File: src/rtl/fifo_pkg.sv
// Shared definitions for the asyfifo read-side drain engine: default widths,
// drain FSM state type, debug snapshot struct and the skid credit helper.
package fifo_pkg;

  localparam int FIFO_WIDTH     = 8;
  localparam int FIFO_CNT_WIDTH = 16;
  localparam int SKID_DEPTH     = 2;

  typedef enum logic [1:0] {
    ST_IDLE  = 2'd0,
    ST_RUN   = 2'd1,
    ST_DRAIN = 2'd2
  } drain_state_e;

  typedef struct packed {
    drain_state_e state;
    logic [1:0]   occ;
    logic         pending;
  } drain_dbg_t;

  // Space check for one more read: words held plus in flight minus the one
  // leaving this cycle must stay below the skid depth. Evaluated at 3 bits.
  function automatic logic credit_ok(input logic [1:0] occ,
                                     input logic       pending,
                                     input logic       pop);
    logic [2:0] sum;
    sum = {1'b0, occ} + {2'b00, pending} - {2'b00, pop};
    return sum < 3'(SKID_DEPTH);
  endfunction

endpackage

File: src/rtl/fifo_rd_skid.sv
// Two-entry in-order skid buffer; entry 0 is always the oldest word and
// drives the output, so the head only moves on a pop or a push into empty.
module fifo_rd_skid
  import fifo_pkg::*;
#(
  parameter int WIDTH = FIFO_WIDTH
) (
  input  logic             clk,
  input  logic             rst_n,
  input  logic             push_i,
  input  logic [WIDTH-1:0] din_i,
  input  logic             pop_i,
  output logic [WIDTH-1:0] dout_o,
  output logic [1:0]       occ_o
);

  logic [WIDTH-1:0] ent0_q, ent0_d;
  logic [WIDTH-1:0] ent1_q, ent1_d;
  logic [1:0]       occ_q, occ_d;
  logic             pop_eff;

  assign pop_eff = pop_i && (occ_q != 2'd0);

  always_comb begin
    ent0_d = ent0_q;
    ent1_d = ent1_q;
    occ_d  = occ_q;
    if (pop_eff && !push_i) begin
      ent0_d = ent1_q;
      occ_d  = occ_q - 2'd1;
    end else if (push_i && !pop_eff) begin
      // A push into a full buffer is dropped; the credit rule upstream
      // guarantees it never happens.
      if (occ_q == 2'd0) begin
        ent0_d = din_i;
      end else if (occ_q == 2'd1) begin
        ent1_d = din_i;
      end
      if (occ_q < 2'(SKID_DEPTH)) begin
        occ_d = occ_q + 2'd1;
      end
    end else if (push_i && pop_eff) begin
      if (occ_q == 2'd2) begin
        ent0_d = ent1_q;
        ent1_d = din_i;
      end else begin
        ent0_d = din_i;
      end
    end
  end

  always_ff @(posedge clk or negedge rst_n) begin
    if (!rst_n) begin
      ent0_q <= '0;
      ent1_q <= '0;
      occ_q  <= 2'd0;
    end else begin
      ent0_q <= ent0_d;
      ent1_q <= ent1_d;
      occ_q  <= occ_d;
    end
  end

  assign dout_o = ent0_q;
  assign occ_o  = occ_q;

endmodule

File: src/rtl/fifo_rd_drain.sv
// Flow-controlled read-side consumer for asyfifo: issues reads only with
// guaranteed skid space. Define FIFO_RD_CNT_EN to add word_cnt/err_cnt.
module fifo_rd_drain
  import fifo_pkg::*;
#(
  parameter int WIDTH     = FIFO_WIDTH,
  parameter int CNT_WIDTH = FIFO_CNT_WIDTH
) (
  input  logic                 rd_clk,
  input  logic                 rst_n,
  input  logic                 en,
  input  logic                 fifo_empty,
  input  logic [WIDTH-1:0]     fifo_r_data,
  input  logic                 fifo_rd_err,
  output logic                 fifo_rd_en,
  output logic                 m_valid,
  output logic [WIDTH-1:0]     m_data,
  input  logic                 m_ready,
  output logic                 busy,
  output logic                 err,
`ifdef FIFO_RD_CNT_EN
  output logic [CNT_WIDTH-1:0] word_cnt,
  output logic [CNT_WIDTH-1:0] err_cnt,
`endif
  output drain_dbg_t           dbg
);

  if (WIDTH < 1 || CNT_WIDTH < 1) begin : g_param_chk
    $error("fifo_rd_drain: WIDTH and CNT_WIDTH must be positive");
  end

  drain_state_e state_q;
  logic         busy_q;
  logic         pending_q;
  logic         err_q;
  logic [1:0]   occ;
  logic         pop;
  logic         rd_en;

  // Handshake: a word transfers in every cycle where m_valid && m_ready;
  // m_valid never drops and m_data never changes until that happens.
  assign m_valid = (occ != 2'd0);
  assign pop     = m_valid && m_ready;

  // en is gated directly so a falling en blocks reads in that same cycle.
  assign rd_en = (state_q == ST_RUN) && en && !fifo_empty &&
                 credit_ok(occ, pending_q, pop);

  always_ff @(posedge rd_clk or negedge rst_n) begin
    if (!rst_n) begin
      state_q   <= ST_IDLE;
      busy_q    <= 1'b0;
      pending_q <= 1'b0;
      err_q     <= 1'b0;
    end else begin
      pending_q <= rd_en;
      if (fifo_rd_err) begin
        err_q <= 1'b1;
      end
      unique case (state_q)
        ST_IDLE: begin
          if (en) begin
            state_q <= ST_RUN;
            busy_q  <= 1'b1;
          end
        end
        ST_RUN: begin
          if (!en) begin
            state_q <= ST_DRAIN;
          end
        end
        ST_DRAIN: begin
          if (en) begin
            state_q <= ST_RUN;
          end else if (!pending_q && (occ == 2'd0)) begin
            state_q <= ST_IDLE;
            busy_q  <= 1'b0;
          end
        end
        default: begin
          state_q <= ST_IDLE;
          busy_q  <= 1'b0;
        end
      endcase
    end
  end

  fifo_rd_skid #(
    .WIDTH (WIDTH)
  ) u_skid (
    .clk    (rd_clk),
    .rst_n  (rst_n),
    .push_i (pending_q),
    .din_i  (fifo_r_data),
    .pop_i  (pop),
    .dout_o (m_data),
    .occ_o  (occ)
  );

`ifdef FIFO_RD_CNT_EN
  logic [CNT_WIDTH-1:0] word_cnt_q;
  logic [CNT_WIDTH-1:0] err_cnt_q;

  always_ff @(posedge rd_clk or negedge rst_n) begin
    if (!rst_n) begin
      word_cnt_q <= '0;
      err_cnt_q  <= '0;
    end else begin
      if (pop) begin
        word_cnt_q <= word_cnt_q + 1'b1;
      end
      if (fifo_rd_err) begin
        err_cnt_q <= err_cnt_q + 1'b1;
      end
    end
  end

  assign word_cnt = word_cnt_q;
  assign err_cnt  = err_cnt_q;
`endif

  assign fifo_rd_en = rd_en;
  assign busy       = busy_q;
  assign err        = err_q;
  assign dbg        = '{state: state_q, occ: occ, pending: pending_q};

endmodule

File: config.mk
export PLATFORM = asap7
export DESIGN_NAME = fifo_rd_drain
export DESIGN_NICKNAME = d
export VERILOG_FILES = /design/src/rtl/fifo_pkg.sv /design/src/rtl/fifo_rd_skid.sv /design/src/rtl/fifo_rd_drain.sv
export SDC_FILE = /design/constraint.sdc
export NUM_CORES = 1
export LEC_CHECK = 0
export ABC_AREA = 1
export BUFFER_PORTS_ARGS = -buffer_cell BUFx2_ASAP7_75t_R
export CORE_AREA = 1 1 9.4 6.3
export CORNER = BC
export DETAILED_ROUTE_END_ITERATION = 10
export DIE_AREA = 0 0 10.4 7.3
export PLACE_DENSITY = 0.85
export SYNTH_ARGS = -nofsm -noshare
export SYNTH_HDL_FRONTEND = slang
export SYNTH_SLANG_ARGS = --single-unit
File: constraint.sdc
# times in ps, capacitances in fF
create_clock -name rd_clk -period 292 [get_ports rd_clk]
set_clock_uncertainty 10 [all_clocks]
set_input_delay 58.4 -clock rd_clk [delete_from_list [all_inputs] [get_ports rd_clk]]
set_output_delay 58.4 -clock rd_clk [all_outputs]
set_load 0.5 [all_outputs]
==> impl_summary.log, run 1 <==
[metrics] run status: finished clean
[metrics] area of the multi-input gates: 9.564 um^2
[metrics] cells along the critical path: INVx2 > OAI21x1 > AND4x1 > BUFx2
[metrics] worst hold margin: 16.08 ps
[metrics] Die Span X: 10.40 um
[metrics] fill cell instance count of the final layout: 230
[metrics] slew at the pin closest to its max-slew limit: 107.5 ps
[metrics] unrepaired setup endpoints after global routing: no
[metrics] CP max stage delay: 62 ps
[metrics] post-synthesis cell type count: 25
[metrics] total track usage: 5.895%
[metrics] post-cts hold buffer count: 0
[metrics] final worst path period need: 257.1 ps
[metrics] initial cell density of the core: 49.75%
[metrics] vias in the first global route: 1313
[metrics] Total Negative Setup Slacks: 0 ps
[metrics] area of all placed cells without fillers: 24.64 um^2
[metrics] GPL Wtd Cong: 0.5218
[metrics] M3 global-route usage: 10.48%
[metrics] quantity of gates resized following cts: 0
[metrics] clock insertion delay at the later pin of the skew report: 35 ps
[metrics] sum of routed wire length over all layers: 333 um
[metrics] synthesized area: 21.36 um^2
[metrics] critical path fanouts, max: 12
[metrics] Die Outline Area: 75.92 um^2
[metrics] Leak: 10.48 nW
[metrics] area growth from synthesis to layout: 15.36%
[metrics] CTS clock-pin slew for the worst setup and hold paths: 27 ps
[metrics] adder and majority cell fraction of the synthesized area: 0%
[metrics] via count: 1373
[metrics] I/O pin count: 31
[metrics] final clock period utilization by the worst path: 88.04%
[metrics] area of the placeable core: 42.94 um^2
[metrics] Most Used Layer, Global Route: M2
[metrics] global routing usage on M4: 2.328%
[metrics] wire length of the first global-routing pass: 572 um
[metrics] Slew Limit Headroom: 66.42%
[metrics] length of the first detailed-routing pass in iterations: 3
[metrics] residual antenna-violating net count after detailed routing: 0
[metrics] simple-gate share of the synthesized area: 11.54%
[metrics] buffers and inverters on the worst path: 2
[metrics] largest family of logic cells by synthesized area: compound AO/OA/AOI/OAI gates
[metrics] Max Slew Vio Count: 0
[metrics] proportion of synthesized chip area in sequential cells: 40.82%
[metrics] share of final-layout standard cells stronger than drive strength 1: 24.38%
[metrics] DR WL/cell: 1.393 um
[metrics] parity-gate share of the synthesized area counting xor and xnor cells: 0.7509%
[metrics] Post-DP HPWL: 285 um
[metrics] post-CTS repair timing setup buffer count: 0
[metrics] arrival time of data at the critical path endpoint: 189 ps
[metrics] Crit path required time: 224 ps
[metrics] count of endpoints failing hold in the final timing report: 0
[metrics] count of max-cap constraint violations: 0
[metrics] CP top delay family: flip-flops
[metrics] CP max stage cell: DFFASRHQNx1_ASAP7_75t_R
[metrics] sinks on the clock net: 23
[metrics] standard-cell row count: 19
[metrics] kind of critical path: reg -> out
[metrics] Power Density: 25480 nW/um^2
[metrics] Net count, final: 216
[metrics] syn_area_per_cell: 0.1396 um^2
[metrics] register bit total from synthesis: 23
[metrics] Final Setup Violations: 0
[metrics] count of antenna diodes in the layout: 0
[metrics] Iter 0 DRT Violations: 13
[metrics] Sequential cell area: 8.719 um^2
[metrics] cell area reported after detailed placement: 24.35 um^2
[metrics] worst-case register-to-register setup slack: 78 ps
[metrics] Fmax achieved: 3.890 GHz
[metrics] TritonCTS clock tree: done
[metrics] fraction of the mapped netlist area in compound gates: 32.49%
[metrics] number of DRC violations after detailed routing: 0
[metrics] capturing element type of the critical path: primary output
[metrics] cell count after synthesis: 153
[metrics] Critical Path Start Type: flop
[metrics] PortBufs: 30
[metrics] global routing M2 resource utilization: 14.09%
[metrics] Longest Clk Path Bufs: 2
[metrics] grt total ovfl: 0
[metrics] root buf cell: BUFx2_ASAP7_75t_R
[metrics] number of warnings issued by yosys: 1
[metrics] ratio of routed vias to standard cells: 5.745
[metrics] Core Util, Final: 57.39%
[metrics] VDD IR max: 6.705 mV
[metrics] Overall Power: 627.9 uW
[metrics] pin count of the biggest net entering global routing: 24
[metrics] die outline height: 7.300 um
[metrics] cts bufs inserted: 3
[metrics] worst hold-check path type: in -> reg
[metrics] number of H-tree levels: 1
-- synthesized netlist by cell type --
library cell	instances	area, um^2
BUFx12f_ASAP7_75t_R	2	0.5249
XOR2x2_ASAP7_75t_R	1	0.1604
AO21x1_ASAP7_75t_R	2	0.1750
OA21x2_ASAP7_75t_R	2	0.2041
INVx1_ASAP7_75t_R	33	1.443
NAND2x2_ASAP7_75t_R	4	0.5832
AND4x1_ASAP7_75t_R	1	0.1021
AND2x4_ASAP7_75t_R	1	0.1458
BUFx6f_ASAP7_75t_R	4	0.5832
BUFx2_ASAP7_75t_R	1	0.07290
NOR2x1_ASAP7_75t_R	5	0.4374
INVx2_ASAP7_75t_R	1	0.05832
INVx5_ASAP7_75t_R	1	0.1021
OAI21x1_ASAP7_75t_R	42	4.899
DFFASRHQNx1_ASAP7_75t_R	23	8.719
NOR2x2_ASAP7_75t_R	1	0.1458
INVx3_ASAP7_75t_R	1	0.07290
OAI22x1_ASAP7_75t_R	1	0.1458
NAND2x1_ASAP7_75t_R	9	0.7873
TIEHIx1_ASAP7_75t_R	1	0.04374
AOI211x1_ASAP7_75t_R	2	0.3499
OR2x2_ASAP7_75t_R	2	0.1750
BUFx3_ASAP7_75t_R	2	0.1750
AOI21x1_ASAP7_75t_R	10	1.166
OR3x1_ASAP7_75t_R	1	0.08748
-- kinds of logic after synthesis --
logic type,count (synthesis)
simple gates,24
other cells,1
compound gates,59
xor+xnor,1
flops,23
buf+inv,45
-- metal layers --
metal	vias to the layer above	wire, um
M5	0	20
M1	550	-
M2	729	138
M7	-	0
M6	0	0
M4	21	30
M3	73	143
-- report_power, final --
| group | switching [mW] | total, mW | internal (mW) |
|---|---|---|---|
| sequential | 0.0307 | 0.218 | 0.187 |
| combinational | 0.220 | 0.358 | 0.138 |
| clock | 0.0341 | 0.0525 | 0.0184 |
| total | 0.285 | 0.628 | 0.343 |
-- per-stage QoR --
stage,setup slack (ps),instances
finish,34.93,239
detailed placement,61.63,235
global route,26.50,239
floorplan,102.2,175
CTS,33.64,239
global placement,64.85,235
-- cell usage in the layout (no fill, tap or decap) --
cell type and instances:
BUFx2_ASAP7_75t_R 34, INVx3_ASAP7_75t_R 1, INVx5_ASAP7_75t_R 1, OR3x1_ASAP7_75t_R 1, OAI21x1_ASAP7_75t_R 42, TIEHIx1_ASAP7_75t_R 23
AO21x1_ASAP7_75t_R 2, AOI211x1_ASAP7_75t_R 2, OAI22x1_ASAP7_75t_R 1, BUFx3_ASAP7_75t_R 1, NAND2x1_ASAP7_75t_R 9, NOR2x2_ASAP7_75t_R 1
AND2x4_ASAP7_75t_R 1, OA21x2_ASAP7_75t_R 2, AND4x1_ASAP7_75t_R 1, OR2x2_ASAP7_75t_R 2, XOR2x2_ASAP7_75t_R 1, DFFASRHQNx1_ASAP7_75t_R 23
INVx2_ASAP7_75t_R 1, NOR2x1_ASAP7_75t_R 5, NAND2x2_ASAP7_75t_R 4, INVx1_ASAP7_75t_R 33, AOI21x1_ASAP7_75t_R 10
-- registers in the layout, indices dropped and copies added, names as in the netlist --
signal	cells
state_q	2
pending_q	1
u_skid.dout_o	8
busy	1
err	1
u_skid.occ_o	2
u_skid.ent1_q	8
-- area by class of cell --
class	instances	share of cell area, %
multi-input combinational	84	38.82
timing repair buffer	31	9.231
sequential	23	35.38
tie	23	4.083
inverter	36	6.805
tap	38	4.497
clock buffer	4	1.183
-- worst paths after layout --
check                      startpoint                to  depth (start not counted)
max                         pending_q        fifo_rd_en                          4
min                                en        state_q[1]                          2
max reg2reg                 pending_q  u_skid.ent1_q[2]                          5
min reg2reg                      busy              busy                          1
max in group asynchronous       rst_n  u_skid.dout_o[0]                          1
min in group asynchronous       rst_n  u_skid.ent1_q[5]                          1
(Power assumes the default switching activity.)
==> run 2, diff against run 1 <==
Settings changed: CORE_AREA 1 1 9.4 6.3 to 1 1 9.6 6.4, DIE_AREA 0 0 10.4 7.3 to 0 0 10.6 7.4, SYNTH_HIERARCHICAL from default to 1, SYNTH_MINIMUM_KEEP_SIZE from default to 0.
==> run 2 against run 1 <==
Clock power up 39%. Core utilization up 3.5 points. Die area up 3.3%. Register-to-register slack worse by 47 ps. Flip-flop and latch count unchanged. Critical path type unchanged. Maximum frequency down 2.3%. Combinational power up 7.5%. Cell area up 8.2%.
==> impl_summary.log, run 2 <==
[metrics] synthesized area: 22.28 um^2 (was 21.36 um^2)
[metrics] Leak: 12.16 nW (was 10.48 nW)
[metrics] number of warnings issued by yosys: 33 (was 1)
[metrics] residual antenna-violating net count after detailed routing: 0 (unchanged)
[metrics] Net count, final: 233 (was 216)
[metrics] Slew Limit Headroom: 75.84% (was 66.42%)
[metrics] CP top delay family: flip-flops (unchanged)
[metrics] slew at the pin closest to its max-slew limit: 77.31 ps (was 107.5 ps)
[metrics] Critical Path Start Type: flop (unchanged)
[metrics] Async SR Flop Fraction: 100.0% (unchanged)
[metrics] Die Outline Area: 78.44 um^2 (was 75.92 um^2)
[metrics] Longest Clk Path Bufs: 2 (unchanged)
[metrics] capturing element type of the critical path: primary output (unchanged)
[metrics] pin count of the biggest net entering global routing: 24 (unchanged)
[metrics] most common flop cell mapped by yosys: DFFASRHQNx1_ASAP7_75t_R (unchanged)
[metrics] cell area reported after detailed placement: 26.21 um^2 (was 24.35 um^2)
[metrics] PortBufs: 30 (unchanged)
[metrics] arrival time of data at the critical path endpoint: 195 ps (was 189 ps)
[metrics] minimum setup slack after placement: 39.07 ps (was 61.63 ps)
[metrics] cells along the critical path: INVx4 > INVx2 > AO21x1 > NAND2x1 > NOR2x2 > BUFx2 (was INVx2 > OAI21x1 > AND4x1 > BUFx2)
[metrics] final worst path period need: 263.1 ps (was 257.1 ps)
[metrics] ratio of routed vias to standard cells: 5.820 (was 5.745)
[metrics] I/O pin count: 31 (unchanged)
[metrics] Power Density: 25090 nW/um^2 (was 25480 nW/um^2)
[metrics] critical path fanouts, max: 8 (was 12)
[metrics] quantity of gates resized following cts: 0 (unchanged)
[metrics] post-synthesis cell type with the largest combined area: DFFASRHQNx1_ASAP7_75t_R (unchanged)
[metrics] Synth top area share: 39.14% (was 40.82%)
[metrics] run status: finished clean (unchanged)
[metrics] TritonCTS clock tree: done (unchanged)
[metrics] final instance count without filler cells: 256 (was 239)
[metrics] cts bufs inserted: 3 (unchanged)
[metrics] length of the first detailed-routing pass in iterations: 2 (was 3)
[metrics] CP max stage cell: DFFASRHQNx1_ASAP7_75t_R (unchanged)
[metrics] root buf cell: BUFx2_ASAP7_75t_R (unchanged)
[metrics] most repeated cell in the gate-level netlist after synthesis: OAI21x1_ASAP7_75t_R (unchanged)
[metrics] worst hold margin: 19.50 ps (was 16.08 ps)
[metrics] Post-DP HPWL: 317.5 um (was 285 um)
[metrics] proportion of synthesized chip area in sequential cells: 39.14% (was 40.82%)
[metrics] initial cell density of the core: 50.90% (was 49.75%)
[metrics] dominant cells by area after synthesis: DFFASRHQNx1_ASAP7_75t_R (39%), OAI21x1_ASAP7_75t_R (24%), INVx1_ASAP7_75t_R (6.1%), AOI21x1_ASAP7_75t_R (5.8%), NAND2x1_ASAP7_75t_R (4.3%) (was DFFASRHQNx1_ASAP7_75t_R (41%), OAI21x1_ASAP7_75t_R (23%), INVx1_ASAP7_75t_R (6.8%), AOI21x1_ASAP7_75t_R (5.5%), NAND2x1_ASAP7_75t_R (3.7%))
[metrics] most frequent cells in the layout: OAI21x1_ASAP7_75t_R (45), BUFx2_ASAP7_75t_R (33), INVx1_ASAP7_75t_R (31) (was OAI21x1_ASAP7_75t_R (42), BUFx2_ASAP7_75t_R (34), INVx1_ASAP7_75t_R (33))
[metrics] post-synthesis cell type count: 27 (was 25)
[metrics] kind of critical path: reg -> out (unchanged)
[metrics] GPL Wtd Cong: 0.5025 (was 0.5218)
[metrics] post-CTS repair timing setup buffer count: 0 (unchanged)
[metrics] area of all placed cells without fillers: 26.67 um^2 (was 24.64 um^2)
[metrics] wire length of the first global-routing pass: 647 um (was 572 um)
[metrics] final clock period utilization by the worst path: 90.10% (was 88.04%)
[metrics] least setup slack across all paths after layout: 28.90 ps (was 34.93 ps)
[metrics] Core Util, Final: 60.93% (was 57.39%)
[metrics] Overall Power: 669.0 uW (was 627.9 uW)
[metrics] area growth from synthesis to layout: 19.70% (was 15.36%)
[metrics] CP max stage delay: 67 ps (was 62 ps)
[metrics] buffers and inverters on the worst path: 3 (was 2)
[metrics] Max Slew Vio Count: 0 (unchanged)
[metrics] die outline height: 7.400 um (was 7.300 um)
[metrics] via count: 1490 (was 1373)
[metrics] register bit total from synthesis: 23 (unchanged)
[metrics] vias in the first global route: 1399 (was 1313)
[metrics] fill cell instance count of the final layout: 216 (was 230)
[metrics] placed instance count: 252 (was 235)
[metrics] Crit path required time: 224 ps (about the same)
[metrics] total track usage: 6.764% (was 5.895%)
[metrics] number of DRC violations after detailed routing: 0 (unchanged)
[metrics] count of max-cap constraint violations: 0 (unchanged)
[metrics] number of H-tree levels: 1 (unchanged)
[metrics] unrepaired setup endpoints after global routing: no (unchanged)
[metrics] leading cell type in the layout, fill and taps excluded: OAI21x1_ASAP7_75t_R (unchanged)
[metrics] DR WL/cell: 1.504 um (was 1.393 um)
[metrics] VDD IR max: 6.736 mV (was 6.705 mV)
[metrics] sum of routed wire length over all layers: 385 um (was 333 um)
[metrics] worst hold-check path type: in -> async (was in -> reg)
[metrics] area of the placeable core: 43.77 um^2 (was 42.94 um^2)
[metrics] clock insertion delay at the later pin of the skew report: 36 ps (was 35 ps)
[metrics] syn_area_per_cell: 0.1342 um^2 (was 0.1396 um^2)
[metrics] count of endpoints failing hold in the final timing report: 0 (unchanged)
[metrics] most numerous cell types in the synthesized netlist: OAI21x1_ASAP7_75t_R (45), INVx1_ASAP7_75t_R (31), DFFASRHQNx1_ASAP7_75t_R (23) (was OAI21x1_ASAP7_75t_R (42), INVx1_ASAP7_75t_R (33), DFFASRHQNx1_ASAP7_75t_R (23))
[metrics] count of antenna diodes in the layout: 0 (unchanged)
[metrics] Die Span X: 10.60 um (was 10.40 um)
[metrics] CTS clock-pin slew for the worst setup and hold paths: 29 ps (was 27 ps)
[metrics] Iter 0 DRT Violations: 28 (was 13)
[metrics] share of final-layout standard cells stronger than drive strength 1: 27.52% (was 24.38%)
[metrics] Total Negative Setup Slacks: 0 ps (unchanged)
[metrics] Fmax achieved: 3.801 GHz (was 3.890 GHz)
[metrics] standard-cell row count: 19 (unchanged)
[metrics] Final Setup Violations: 0 (unchanged)
[metrics] sinks on the clock net: 23 (unchanged)
[metrics] grt total ovfl: 0 (unchanged)
[metrics] post-cts hold buffer count: 0 (unchanged)
[metrics] cell count after synthesis: 166 (was 153)
[run 2: changes by cell type after synthesis, sizes merged, moves of 2 or more]
cell,before,now
NAND2,13,16
OAI21,42,45
AO21,2,4
INV,36,38
NAND3,0,2
[run 2: worst paths after layout]
kind / startpoint / end / slack, ps / cells past startpoint
hold reg to reg: u_skid/ent1_q[2] / u_skid/ent1_q[2] / 37 / 3
hold / removal: rst_n / busy / 20 / 1
max in group asynchronous: rst_n / u_skid/ent1_q[2] / 237 / 1
setup reg to reg: u_skid/occ_o[0] / u_skid/ent1_q[5] / 32 / 8
setup / recovery: u_skid/occ_o[0] / fifo_rd_en / 29 / 6
min in group rd_clk: fifo_r_data[1] / u_skid/ent1_q[1] / 23 / 3
[run 2: kinds of logic (layout without fill, tap and decap cells)]
logic type	count (synthesis)	count (layout)	share of synthesized area, %
compound gates	64	64	33.38
other cells	2	23	0.3927
simple gates	30	30	14.27
buf+inv	46	77	12.11
xor+xnor	1	1	0.7199
flops	23	23	39.14
[run 2: area by class of cell]
type	instances	area [um^2]	area share (%)
clock buffer	4	0.4520	1.695
inverter	38	1.983	7.436
multi-input combinational	95	10.77	40.40
sequential	23	8.719	32.70
tap	38	1.108	4.155
tie	23	1.006	3.773
timing repair buffer	35	2.624	9.841
[run 2: worst reg2reg max path, stage delays in order, from the launching register on]
cell and delay (ps):
DFFASRHQNx1_ASAP7_75t_R 67, INVx4_ASAP7_75t_R 20, INVx2_ASAP7_75t_R 14, NAND2x2_ASAP7_75t_R 16
AND2x2_ASAP7_75t_R 20, INVx1_ASAP7_75t_R 19, OA21x2_ASAP7_75t_R 32, OR2x2_ASAP7_75t_R 35
OAI21x1_ASAP7_75t_R 13
[run 2: power breakdown]
| part | total [mW] | switching (mW) | internal, mW |
|---|---|---|---|
| sequential | 0.210 | 0.0299 | 0.180 |
| clock | 0.0732 | 0.0359 | 0.0373 |
| combinational | 0.385 | 0.244 | 0.142 |
| total | 0.669 | 0.310 | 0.359 |
[run 2: routing by layer]
layer | vias to the layer above | routed length (um) | global-route usage [%] | part of all wire (%)
M7 | - | 0 | 0 | 0
M6 | 0 | 0 | 0 | 0
M5 | 0 | 19 | 2.152 | 4.9
M4 | 25 | 46 | 2.651 | 12
M3 | 92 | 180 | 13.10 | 47
M2 | 773 | 139 | 15.33 | 36
M1 | 600 | - | - | -
==> run 3, diff against run 2 <==
Clock period 292 ps to 270 ps, I/O delays scaled along.
==> run 3 against run 2 <==
Cell area increased by 0.33%. Routed wire length unchanged. Via count increased by 5.4%. Combinational power increased by 11%. Register-to-register slack got worse by 25 ps. Worst hold slack got worse by 7.2 ps. Setup slack got worse by 22 ps. Critical path type is now reg -> reg. Largest cell class unchanged.
==> impl_summary.log, run 3 (synthesis results as in run 2) <==
[metrics] leading cell type in the layout, fill and taps excluded: OAI21x1_ASAP7_75t_R (unchanged)
[metrics] share of final-layout standard cells stronger than drive strength 1: 27.85% (was 27.52%)
[metrics] sequential power share: 30.5% (was 31.4%)
[metrics] Fmax achieved: 3.800 GHz
[metrics] fraction of power consumed by combinational cells: 58.5% (was 57.6%)
[metrics] residual antenna-violating net count after detailed routing: 0 (unchanged)
[metrics] final worst path period need: 263.2 ps
[metrics] Longest Clk Path Bufs: 2 (unchanged)
[metrics] total track usage: 6.878% (was 6.764%)
[metrics] capturing element type of the critical path: flop (was primary output)
[metrics] cell count of the worst reg-to-reg path: 9 (was 8)
[metrics] M4 layer wire length in the routed design: 43 um (was 46 um)
[metrics] final clock period utilization by the worst path: 97.47%
[metrics] die outline height: 7.400 um (unchanged)
[metrics] cts bufs inserted: 3 (unchanged)
[metrics] unrepaired setup endpoints after global routing: no (unchanged)
[metrics] worst-case register-to-register setup slack: 7 ps (was 32 ps)
[metrics] slew at the pin closest to its max-slew limit: 78.56 ps (was 77.31 ps)
[metrics] Die Span X: 10.60 um (unchanged)
[metrics] grt total ovfl: 0 (unchanged)
[metrics] GPL Wtd Cong: 0.5087 (was 0.5025)
[metrics] kind of critical path: reg -> reg (was reg -> out)
[metrics] worst hold-check path type: in -> async (unchanged)
[metrics] Power Density: 27390 nW/um^2 (was 25090 nW/um^2)
[metrics] via count: 1570 (was 1490)
[metrics] startpoint of the most critical register-to-register path: u_skid/occ_o[1] (was u_skid/occ_o[0])
[metrics] PortBufs: 30 (unchanged)
[metrics] area growth from synthesis to layout: 20.09% (was 19.70%)
[metrics] initial cell density of the core: 50.90% (unchanged)
[metrics] Leak: 12.17 nW (was 12.16 nW)
[metrics] standard-cell row count: 19 (unchanged)
[metrics] most frequent cells in the layout: OAI21x1_ASAP7_75t_R (45), BUFx2_ASAP7_75t_R (33), INVx1_ASAP7_75t_R (31) (unchanged)
[metrics] Net Switching: 338.5 uW (was 309.7 uW)
[metrics] number of H-tree levels: 1 (unchanged)
[metrics] VDD IR max: 8.740 mV (was 6.736 mV)
[metrics] length of the first detailed-routing pass in iterations: 3 (was 2)
[metrics] root buf cell: BUFx2_ASAP7_75t_R (unchanged)
[metrics] fill cell instance count of the final layout: 257 (was 216)
[metrics] part of the power in the clock network: 11.0% (was 10.9%)
[metrics] sinks on the clock net: 23 (unchanged)
[metrics] post-cts hold buffer count: 0 (unchanged)
[metrics] minimum setup slack after placement: 15.67 ps (was 39.07 ps)
[metrics] Critical Path Start Type: flop (unchanged)
[metrics] Iter 0 DRT Violations: 26 (was 28)
[metrics] CP Launch Point: u_skid/occ_o[1] (was u_skid/occ_o[0])
[metrics] Crit path required time: 294 ps (was 224 ps)
[metrics] pin count of the biggest net entering global routing: 24 (unchanged)
[metrics] Post-DP HPWL: 311.3 um (was 317.5 um)
[metrics] sum of routed wire length over all layers: 385 um (unchanged)
[metrics] wire length of the first global-routing pass: 681 um (was 647 um)
[metrics] least setup slack across all paths after layout: 6.836 ps (was 28.90 ps)
[metrics] Total Negative Setup Slacks: 0 ps (unchanged)
[metrics] Slew Limit Headroom: 75.45% (was 75.84%)
[metrics] post-CTS repair timing setup buffer count: 0 (unchanged)
[metrics] I/O pin count: 31 (unchanged)
[metrics] M3 wirelength from detailed routing: 168 um (was 180 um)
[metrics] CTS clock-pin slew for the worst setup and hold paths: 30 ps (was 29 ps)
[metrics] clock insertion delay at the later pin of the skew report: 37 ps (was 36 ps)
[metrics] DR WL/cell: 1.498 um (was 1.504 um)
[metrics] number of DRC violations after detailed routing: 0 (unchanged)
[metrics] Die Outline Area: 78.44 um^2 (unchanged)
[metrics] area of the placeable core: 43.77 um^2 (unchanged)
[metrics] Final Setup Violations: 0 (unchanged)
[metrics] TritonCTS clock tree: done (unchanged)
[metrics] arrival time of data at the critical path endpoint: 287 ps (was 195 ps)
[metrics] worst reg2reg endpoint: u_skid/dout_o[0] (was u_skid/ent1_q[5])
[metrics] count of endpoints failing hold in the final timing report: 0 (unchanged)
[metrics] vias in the first global route: 1467 (was 1399)
[metrics] area of the multi-input gates: 10.77 um^2 (unchanged)
[metrics] quantity of gates resized following cts: 0 (unchanged)
[metrics] count of antenna diodes in the layout: 0 (unchanged)
[metrics] count of max-cap constraint violations: 0 (unchanged)
[metrics] internal cell power: 394.4 uW (was 359.3 uW)
[metrics] switching power share of the total: 46.19% (was 46.29%)
[metrics] ratio of routed vias to standard cells: 6.109 (was 5.820)
[metrics] Critical path destination: u_skid/dout_o[0] (was fifo_rd_en)
[metrics] Net count, final: 234 (was 233)
[metrics] routed length on M2: 154 um (was 139 um)
[metrics] Max Slew Vio Count: 0 (unchanged)
[metrics] critical path fanouts, max: 9 (was 8)
[metrics] Sequential cell area: 8.719 um^2 (unchanged)
[metrics] run status: finished clean (unchanged)
[run 3: cell count changes in the layout (fill, tap and decap cells not counted)]
cell	before	now
BUFx3_ASAP7_75t_R	5	6
[run 3: cell type report]
cell class              count  area share (%)
multi-input cells          95           40.27
flip-flops and latches     23           32.59
repair buffers             36           10.14
inverters                  38           7.411
well taps                  38           4.142
tie cells                  23           3.760
clock buffers               4           1.689
[run 3: per-layer routing]
layer	vias to the layer above	GRT usage, %	part of all wire (%)
M1	602	-	-
M2	843	17.00	40
M3	100	12.15	44
M4	25	2.703	11
M5	0	2.036	4.4
M6	0	0	0
M7	-	0	0
[run 3: power by group through the flow]
stage | logic [mW] | registers [mW] | clock network (mW)
after floorplan | 0.365 | 0.218 | 0
after global placement | 0.426 | 0.227 | 0
after detailed placement | 0.431 | 0.228 | 0
after CTS | 0.431 | 0.224 | 0.0811
after global routing | 0.453 | 0.226 | 0.0850
final | 0.428 | 0.224 | 0.0809
[run 3: metrics by stage]
stage	power, mW	cells	hold slack, ps	util (%)	cell area (um^2)
after floorplan	0.5823	187	27.10	-	23.20
after global placement	0.6524	253	35.69	60.09	26.30
after detailed placement	0.6585	253	36.06	60.09	26.30
after CTS	0.7363	257	13.10	61.13	26.75
after global routing	0.7639	257	12.65	61.13	26.75
final	0.7329	257	12.27	61.13	26.75
[run 3: how the worst min path moves through the flow]
| stage | cells after the start | to | startpoint |
|---|---|---|---|
| 2_1_floorplan | 0 | busy | rst_n |
| 3_3_place_gp | 3 | u_skid/ent1_q[6] | u_skid/ent1_q[6] |
| 3_5_place_dp | 3 | u_skid/ent1_q[1] | u_skid/ent1_q[1] |
| 4_1_cts | 1 | state_q[0] | rst_n |
| 5_1_grt | 1 | state_q[0] | rst_n |
| 6_report | 1 | state_q[0] | rst_n |
[run 3: critical path, cell delays in order (launching register included)]
cell and delay [ps]:
DFFASRHQNx1_ASAP7_75t_R 69, INVx5_ASAP7_75t_R 17, INVx2_ASAP7_75t_R 10, NAND2x2_ASAP7_75t_R 12
AND2x2_ASAP7_75t_R 20, OAI21x1_ASAP7_75t_R 32, NAND2x2_ASAP7_75t_R 45, INVx8_ASAP7_75t_R 14
NAND2x1_ASAP7_75t_R 13, OAI21x1_ASAP7_75t_R 9
